==> src/rtl/cesar_shift_if.sv <==
// Handshake and data bundle for the cesar_shift Johnson-code digit shifter.
// The requester drives start/dir/key/din and watches busy/done/err/dout.
interface cesar_shift_if;
    logic       start;
    logic       dir;
    logic [3:0] key;
    logic [4:0] din;
    logic [4:0] dout;
    logic       busy;
    logic       done;
    logic       err;

    modport master (
        output start, dir, key, din,
        input  dout, busy, done, err
    );

    modport slave (
        input  start, dir, key, din,
        output dout, busy, done, err
    );
endinterface

==> src/rtl/cesar_shift.sv <==
// cesar_shift: Caesar-shifts one decimal digit held in a 5-bit, 10-state
// Johnson code by (key mod 10) positions, one position per clock.
// Optional feature: define CESAR_DECRYPT_EN to honour dir (backward shift);
// without it dir is ignored and every shift goes forward.
module cesar_shift (
    input  logic          clk,
    input  logic          rst,
    cesar_shift_if.slave  bus
);

    typedef enum logic {
        IDLE  = 1'b0,
        SHIFT = 1'b1
    } state_t;

    // Legal Johnson codes, digit gi lives at bits [gi*5 +: 5].
    localparam logic [49:0] LEGAL_CODES = {
        5'b00000, 5'b00001, 5'b00011, 5'b00111, 5'b01111,
        5'b11111, 5'b11110, 5'b11100, 5'b11000, 5'b10000
    };

    state_t     state_reg, state_next;
    logic [4:0] r_reg, r_next;
    logic [3:0] cnt_reg, cnt_next;
    logic       err_reg, err_next;
    logic       done_reg, done_next;

    logic [9:0] code_hit;
    logic       din_legal;
    logic [3:0] key_mod;
    logic [4:0] fwd_step;
    logic [4:0] step;
    logic       accept;

    // One comparator per legal code; din is legal if any of them matches.
    generate
        for (genvar gi = 0; gi < 10; gi++) begin : g_legal
            assign code_hit[gi] = (bus.din == LEGAL_CODES[gi*5 +: 5]);
        end
    endgenerate

    assign din_legal = |code_hit;
    assign accept    = (state_reg == IDLE) && bus.start;

    // Keys 10..15 fold onto 0..5.
    assign key_mod  = (bus.key >= 4'd10) ? (bus.key - 4'd10) : bus.key;

    // Rotating the inverted end bit walks the ring one digit up.
    assign fwd_step = {~r_reg[0], r_reg[4:1]};

`ifdef CESAR_DECRYPT_EN
    logic       dir_reg;
    logic [4:0] bwd_step;

    assign bwd_step = {r_reg[3:0], ~r_reg[4]};
    assign step     = dir_reg ? bwd_step : fwd_step;

    // Direction is captured only when a request is accepted.
    always_ff @(posedge clk) begin
        if (rst) begin
            dir_reg <= 1'b0;
        end else if (accept) begin
            dir_reg <= bus.dir;
        end
    end
`else
    // dir stays on the interface but has no effect in the forward-only build.
    logic unused_dir;
    assign unused_dir = bus.dir;
    assign step       = fwd_step;
`endif

    // State and datapath registers; reset parks on digit 0.
    always_ff @(posedge clk) begin
        if (rst) begin
            state_reg <= IDLE;
            r_reg     <= 5'b10000;
            cnt_reg   <= 4'd0;
            err_reg   <= 1'b0;
            done_reg  <= 1'b0;
        end else begin
            state_reg <= state_next;
            r_reg     <= r_next;
            cnt_reg   <= cnt_next;
            err_reg   <= err_next;
            done_reg  <= done_next;
        end
    end

    // Next-state logic: load on accept, step until the count runs out,
    // and bail out immediately on an illegal code.
    always_comb begin
        state_next = state_reg;
        r_next     = r_reg;
        cnt_next   = cnt_reg;
        err_next   = err_reg;
        done_next  = 1'b0;
        case (state_reg)
            IDLE: begin
                if (bus.start) begin
                    r_next     = bus.din;
                    cnt_next   = key_mod;
                    err_next   = ~din_legal;
                    state_next = SHIFT;
                end
            end
            SHIFT: begin
                if ((cnt_reg == 4'd0) || err_reg) begin
                    state_next = IDLE;
                    done_next  = 1'b1;
                end else begin
                    r_next   = step;
                    cnt_next = cnt_reg - 4'd1;
                end
            end
            default: begin
                state_next = IDLE;
            end
        endcase
    end

    assign bus.dout = r_reg;
    assign bus.busy = (state_reg == SHIFT);
    assign bus.done = done_reg;
    assign bus.err  = err_reg;

endmodule

==> src/flat_wrapper.sv <==
// flat-port wrapper written by rule: the top's interface ports become plain ports
module cesar_shift_flat 
  (clk, rst, bus_start, bus_dir, bus_key, bus_din, bus_dout, bus_busy, bus_done, bus_err);
  cesar_shift_if bus_i ();
  input  logic clk;
  input  logic rst;
  input wire logic [$bits(bus_i.start)-1:0] bus_start;
  input wire logic [$bits(bus_i.dir)-1:0] bus_dir;
  input wire logic [$bits(bus_i.key)-1:0] bus_key;
  input wire logic [$bits(bus_i.din)-1:0] bus_din;
  output wire logic [$bits(bus_i.dout)-1:0] bus_dout;
  output wire logic [$bits(bus_i.busy)-1:0] bus_busy;
  output wire logic [$bits(bus_i.done)-1:0] bus_done;
  output wire logic [$bits(bus_i.err)-1:0] bus_err;
  assign bus_i.start = bus_start;
  assign bus_i.dir = bus_dir;
  assign bus_i.key = bus_key;
  assign bus_i.din = bus_din;
  assign bus_dout = bus_i.dout;
  assign bus_busy = bus_i.busy;
  assign bus_done = bus_i.done;
  assign bus_err = bus_i.err;
  cesar_shift u_core (.clk(clk), .rst(rst), .bus(bus_i));
endmodule
==> config.mk <==
export PLATFORM = ihp-sg13g2
export DESIGN_NAME = cesar_shift_flat
export DESIGN_NICKNAME = d
export VERILOG_FILES = /design/src/rtl/cesar_shift_if.sv /design/src/rtl/cesar_shift.sv /design/src/flat_wrapper.sv
export SDC_FILE = /design/constraint.sdc
export NUM_CORES = 1
export LEC_CHECK = 0
export BUFFER_PORTS_ARGS = -buffer_cell sg13g2_buf_2
export CAP_MARGIN = 20
export CORE_AREA = 25 25 88 91
export CTS_BUF_LIST = sg13g2_buf_4
export DETAILED_ROUTE_END_ITERATION = 16
export DIE_AREA = 0 0 113 116
export PLACE_DENSITY_LB_ADDON = 0.05
export SLEW_MARGIN = 10
export SYNTH_ARGS = -nofsm -noshare
export SYNTH_HDL_FRONTEND = slang
export SYNTH_SLANG_ARGS = --single-unit
==> constraint.sdc <==
create_clock -name clk -period 1.71 [get_ports clk]
set_input_delay 0.0855 -clock clk [delete_from_list [all_inputs] [get_ports clk]]
set_output_delay 0.0855 -clock clk [all_outputs]
set_load 0.005 [all_outputs]
=== Word-level counts from Yosys, hierarchy flattened ===
Cells that the tools add are included.

* Add/subtract/negate cells: 2
* Order comparisons: 1
* Equal/unequal tests: 11
* Multiplexer cells: 11
* Bitwise gates (word level): 3
* Reduce and logical (&&, ||, !) cells: 7

{| class="wikitable"
|+ Operator list
! operator !! number
|-
| 5-bit equality test (second input constant) || 5
|-
| 4-bit 2-to-1 mux || 3
|-
| 5-bit 2-to-1 mux || 2
|-
| 5-bit one-hot mux with 2 select lines || 1
|-
| 10-bit OR reduction || 1
|-
| 4-bit one-hot mux with 2 select lines || 1
|-
| 5-bit by 1-bit equality test with 1-bit output (second input constant) || 1
|-
| 5-bit by 2-bit equality test with 1-bit output (second input constant) || 1
|-
| 5-bit by 3-bit equality test with 1-bit output (second input constant) || 1
|-
| 5-bit by 4-bit equality test with 1-bit output (second input constant) || 1
|-
| 5-bit zero test || 1
|-
| 4-bit greater-or-equal comparator (second input constant) || 1
|-
| 4-bit zero test || 1
|-
| 2-bit inequality test (second input constant) || 2
|-
| 2-bit AND reduction || 2
|-
| 4-bit by 1-bit subtractor with 4-bit output (second input constant) || 1
|-
| 4-bit subtractor (second input constant) || 1
|-
| 1-bit 2-to-1 mux || 3
|-
| 1-bit inverter || 3
|-
| 1-bit one-hot mux with 2 select lines || 1
|-
| 2-bit OR reduction || 1
|-
| 1-bit logical OR || 1
|}

* Register bits after elaboration: 12
* Bits of input ports: 13
* Word-level logic and storage cells: 40

=== Logic depth before layout (Yosys ltp) ===
Gate-level depths: netlist of run 1.

* Depth in word-level cells: 4
* Depth in mapped cells: 6

=== Least setup slack after synthesis of run 1 ===
Ideal clock, no wire load.

* Path type: register to register
* Start: register u_core.cnt_reg[0]
* End: register u_core.cnt_reg[2]
* Data arrival time: 720 ps
* Slack: 867 ps
* Cell stages (with the launch flop): 6
* Period minus slack after synthesis: 843 ps
* Cells stage by stage: dfrbpq_1 > nor4_1 > o21ai_1 > buf_4 > o21ai_1 > a21oi_1

* Word-level cells in the longest chain between the ends: 4
* Elaborated cells between the ends (all ways): 7
* Those cells by class: add/sub (1); eq/ne (1); mux (2); reduce/logical (3)

{| class="wikitable"
|+ RTL lines
! item !! RTL line !! RTL
|-
| start: declaration || cesar_shift.sv:24 || <nowiki>logic [3:0] cnt_reg, cnt_next;</nowiki>
|-
| start signal: assignment || cesar_shift.sv:84 || <nowiki>cnt_reg <= cnt_next;</nowiki>
|-
| branches (longest 4 deep; another with 4-bit by 1-bit subtractor with 4-bit output) || -- ||
|}

Several ways; the timed one is not identified. The select of a mux whose other input is x is not followed.
A chain may end at the register's enable or synchronous reset.

=== Final worst setup path of run 1 ===
Same ends and word-level chain as after synthesis.

==> metrics, run 1 <==
status completed; max-fanout violation count 0; crit path DAT 1.14 ns; vias in the first global route 662; delay-heaviest family, CP compound AO/OA/AOI/OAI gates; Post-CTS Setup Repair Bufs 0; critical-path cell list nor4_1 -> o21ai_1 -> buf_1 -> o21ai_1 -> a21oi_1; Vias 633; fin nets 132; Tap Count 0; pre-CTS setup slack 0.611 ns; Yosys reg bits 12; Main synth FF type dfrbpq_1; Avg Cell Area, Syn 15.4 um2; Worst path most repeated cell o21ai_1; Final setup viols 0; Leak 155 nW; Mapped Cells 84; Setup Total Neg Slack 0 ns; Starting Density 32.3%; Final HPWL DP 2.22 mm; Fin. Hold Viols 0; Power Dens Cells 417 nW/um2; drt wl/cell 23.4 um; CP max stage delay 0.24 ns; fraction of layout instances using a drive strength above 1 19.7%; CTS tree done; startpoint types flop; I/O Buffers 19; Max Fclk 0.914 GHz; slack of the worst reg-to-reg path 0.62 ns; Clock Latency Late Sink 0.17 ns; CTS buffer count 3; leading area contributor after synthesis dfrbpq_1; Cell Rows 17; Final ANT Viol Nets 0; top cells by area, synth dfrbpq_1 45%, a21oi_1 7.0%, nand2_1 6.7%, mux2_1 5.6%, o21ai_1 5.6%; fin crit period 1.09 ns; HP Class in -> reg; Die X 113 um; core area 4010 um2; Syn Std Cell Area 1300 um2; CTS Hold Buffers Added 0; fill count 274; grt total ovfl 0; Overall Global Routing Usage 3.02%; yosys warns 1; Critical Path Sink Type flop; Worst IR Drop VDD 1.75 mV; CTS sink cnt 12; post_cts resized 0; clock buffer depth 2; Slew Viols, Final 0; first drt pass iteration count 2; max_slew headroom 91.5%; Period Utilization, post-route 63.9%; largest net degree at the start of global routing 9; Synth top area share 45.4%; Final Skew 0.00246 ns; Final WS setup 0.616 ns; die area 13100 um2; Ports 21; WP buf/inv 1; Hold WS 0.0541 ns; vias per cell 5.41; RePlAce Congestion 0.516; unrepaired setup endpoints after global routing false; Crit path required time 1.76 ns; initial antenna violation count 0; Slowest cell on crit path dfrbpq_1; sequential element share of the synthesized area 45.4%; DRC 0; Iter 0 DRT Violations 34; CP Max Fanout 7; worst setup path category reg -> reg; clk slew on worst S/H paths 0.05 ns; DRT Wirelength 2.74 mm; ANT cells 0; transition time of the tightest slew-check pin 0.213 ns; Area growth syn-to-layout 21.0%; Max Cap Violations 0; number of flip-flops in the largest register 5; first-pass GRT wire length 4.27 mm; Die Ht 116 um; Root Driver buf_4; H-tree Lvls 1; unique cell type count in the Yosys netlist 23
==> kinds of logic after synthesis <==
| family | synth area share [%] |
|---|---|
| xor+xnor | 1.12 |
| simple gates | 23.1 |
| compound gates | 18.9 |
| other cells | 0.560 |
| buf+inv | 5.32 |
| flops | 45.4 |
| mux | 5.60 |
==> synth_stat cells (all sizes together), types with 2 or more instances <==
cell type	instances
dfrbpq	12
nand2	12
a21oi	11
o21ai	8
nand2b	6
nor2	6
buf	4
mux2	4
a221oi	3
inv	3
nor2b	3
nand3	2
nand3b	2
nor3	2
==> power breakdown <==
part	internal (mW)	switching, mW	total [mW]
combinational	0.0502	0.0553	0.105
sequential	0.408	0.0161	0.424
clock	0.0646	0.0596	0.124
==> routing by layer <==
metal   up-vias  part of all wire (%)  global-route usage [%]  wire, um
Metal4        0                  0.84                       0        23
Metal5        -                     0                       0         0
Metal3        6                    42                    4.70      1150
Metal1      357                     -                       -         -
Metal2      270                    57                    7.67      1570
==> placed cells by master (no fill, tap or decap) <==
cell and instances:
buf_2 19, nand2_1 12, tiehi 12, buf_4 3, nor4_1 1, nor2b_1 3
mux2_1 4, nand3b_1 2, nand3_1 2, or4_1 1, nor2_1 6, a21oi_1 10
xor2_1 1, a21oi_2 1, nor3_1 2, inv_1 3, buf_1 4, nand2b_1 6
a221oi_1 3, o21ai_1 8, dfrbpq_1 12, a22oi_1 1, a21o_1 1
==> path summary, 6_finish.rpt <==
check / from / endpoint / depth (start not counted)
min reg2reg: u_core.bus.dout[1]$_SDFFE_PP0P_ / u_core.bus.dout[1]$_SDFFE_PP0P_ / 2
max reg2reg: u_core.cnt_reg[0]$_SDFFE_PP0P_ / u_core.cnt_reg[2]$_SDFFE_PP0P_ / 5
min: rst / u_core.bus.dout[1]$_SDFFE_PP0P_ / 2
max: u_core.cnt_reg[0]$_SDFFE_PP0P_ / u_core.cnt_reg[2]$_SDFFE_PP0P_ / 5
==> stage by stage <==
stage               utilization (%)  cell area (um2)  std cells  power [mW]
floorplan                         -             1380         95       0.499
global placement               38.0             1520        114       0.535
detailed placement             38.0             1520        114       0.536
CTS                            39.1             1570        117       0.663
global route                   39.1             1570        117       0.689
finish                         39.1             1570        117       0.654
==> final cells by class <==
type,instances,area [um2],area share (%)
multi-input cells,64,631,40.3
flip-flops and latches,12,588,37.5
repair buffers,23,201,12.8
tie cells,12,87.1,5.56
clock buffers,3,43.5,2.78
inverters,3,16.3,1.04
No activity file was read; power rests on OpenSTA's default activity.
==> run 2, diff against run 1 <==
Clock period 1.71 ns to 0.9 ns, I/O delays scaled along.
==> metrics, run 2 (same netlist as run 1, synthesis figures left out) <==
status completed; Switching Share 20.4% (+0.35 points); Clock Power Share 18.2% (-0.8 points); CTS sink cnt 12 (unchanged); Final HPWL DP 2.22 mm (about the same); area of the multi-input gates 664 um2 (+5.2%); Critical Path Sink Type flop; Root Driver buf_4; power share of the combinational group 20.1% (+4.0 points); Vias 677 (+7.0%); dpl cells 124 (+8.8%); Final setup viols 0 (unchanged); Slowest cell on crit path or4_1; largest net degree at the start of global routing 9 (unchanged); Layout Utilization 43.1% (+4.0 points); H-tree Lvls 1 (unchanged); Die X 113 um (unchanged); first-pass GRT wire length 4.28 mm (+0.35%); total internal power 1.04 mW (+98%); most frequent cells in the layout 20 x buf_2, 12 x nand2_1, 12 x buf_1, 12 x tiehi; Final ANT Viol Nets 0 (unchanged); Slew Viols, Final 0 (unchanged); Starting Density 32.3% (unchanged); fill count 254 (-7.3%); CTS Hold Buffers Added 0 (unchanged); DRT Wirelength 2.77 mm (+0.99%); first drt pass iteration count 4 (+2); core area 4010 um2 (unchanged); Fin. Hold Viols 0 (unchanged); RePlAce Congestion 0.510 (-1.2%); worst setup path category reg -> reg; initial antenna violation count 0 (unchanged); Overall Global Routing Usage 3.01% (-0.016 points); Worst IR Drop VDD 6.29 mV (+260%); max-fanout violation count 0 (unchanged); Max Cap Violations 0 (unchanged); vias in the first global route 674 (+1.8%); Non-Filler Instances 129 (+10%); WP buf/inv 1 (unchanged); startpoint types flop; total power 1.30 mW (+99%); ANT cells 0 (unchanged); Worst path most repeated cell a21oi_2; share of power burned in registers 61.7% (-3.1 points); drt wl/cell 21.4 um (-8.4%); Clock Latency Late Sink 0.17 ns (about the same); FF/Latch Area 595 um2 (+1.2%); fin nets 144 (+9.1%); crit path DAT 0.92 ns (-0.22 ns); grt total ovfl 0 (unchanged); die area 13100 um2 (unchanged); Area growth syn-to-layout 33.3%; Period Utilization, post-route 97.0% (+33 points); critical-path cell list or4_1 -> a21oi_2 -> buf_8 -> nand2_1 -> a21oi_2; CTS buffer count 3 (unchanged); Max Fclk 1.15 GHz (+25%); DRC 0 (unchanged); fin crit period 0.873 ns (-0.221 ns); Leak 150 nW (-3.2%); CP Max Fanout 8 (+1); fraction of layout instances using a drive strength above 1 27.9% (+8.2 points); max_slew headroom 91.7% (+0.25 points); I/O Buffers 19 (unchanged); clk slew on worst S/H paths 0.05 ns (about the same); vias per cell 5.25 (-3.0%); Crit path required time 0.95 ns (-0.81 ns); Cell Rows 17 (unchanged); NetSw 0.266 mW (+100%); slack of the worst reg-to-reg path 0.03 ns (-0.59 ns); delay-heaviest family, CP simple AND/OR/NAND/NOR gates; CTS tree done; Iter 0 DRT Violations 67 (+97%); Die Ht 116 um (unchanged); unrepaired setup endpoints after global routing true; number of flip-flops in the largest register 5 (unchanged); HP Class in -> reg; clock buffer depth 2 (unchanged); transition time of the tightest slew-check pin 0.207 ns (-0.00636 ns); Power Dens Cells 754 nW/um2 (+81%); CP max stage delay 0.24 ns (about the same); Final Skew 0.00336 ns (+0.000900 ns); Ports 21 (unchanged); commonest non-fill, non-tap cell in the layout buf_2; Tap Count 0 (unchanged)
-- run 2: cell types whose count changed in the layout (fill, tap and decap cells not counted), sizes merged --
cell  delta
buf     +12
-- run 2: path summary, 6_finish.rpt --
| check | cells after the start | start | endpoint |
|---|---|---|---|
| worst min register to register | 2 | u_core.bus.dout[2]$_SDFFE_PP0P_ | u_core.bus.dout[2]$_SDFFE_PP0P_ |
| worst max register to register | 5 | u_core.cnt_reg[0]$_SDFFE_PP0P_ | u_core.bus.dout[1]$_SDFFE_PP0P_ |
| worst max-delay path | 5 | u_core.cnt_reg[0]$_SDFFE_PP0P_ | u_core.bus.dout[1]$_SDFFE_PP0P_ |
| worst min-delay path | 3 | bus_key[0] | u_core.cnt_reg[0]$_SDFFE_PP0P_ |
-- run 2: layout make-up --
cell class | count | share of cell area [%]
repair buffers | 35 | 18.6
flip-flops and latches | 12 | 34.5
inverters | 3 | 0.945
clock buffers | 3 | 2.52
tie cells | 12 | 5.04
multi-input cells | 64 | 38.4
-- run 2: worst reg2reg max path: stages (launching register included) --
cell,delay (ns)
dfrbpq_2,0.20
or4_1,0.24
a21oi_2,0.09
buf_8,0.10
nand2_1,0.07
a21oi_2,0.06
-- run 2: through the flow --
step | TNS, ns | hold slack [ns] | setup WS (ns) | area (um2)
after detailed placement | -0.0600 | 0.271 | -0.0292 | 1620
after floorplan | 0 | 0.196 | 0.0572 | 1380
after global placement | -0.0427 | 0.273 | -0.0162 | 1620
after CTS | 0 | 0.0995 | 0.00417 | 1670
final | 0 | 0.109 | 0.0271 | 1730
after global routing | -0.136 | 0.115 | -0.0279 | 1730
-- run 2: power by group through the flow --
stage / registers (mW) / clock network (mW) / logic (mW)
after floorplan: 0.806 / 0 / 0.141
final: 0.803 / 0.237 / 0.262
after CTS: 0.798 / 0.251 / 0.244
after detailed placement: 0.808 / 0 / 0.241
after global placement: 0.807 / 0 / 0.243
after global routing: 0.810 / 0.268 / 0.293
-- run 2: routing by layer --
metal | wire length, um | track usage (%)
Metal4 | 44 | 0
Metal5 | 0 | 0
Metal3 | 1180 | 4.87
Metal2 | 1540 | 7.38
-- run 2: what timing repair did --
item	CTS	global route
setup buffers	0	2
endpoints found under the setup margin	5	9
endpoints found under the hold margin	0	0
pin swaps	0	2
gates cloned	0	0
gates resized for setup	1	11
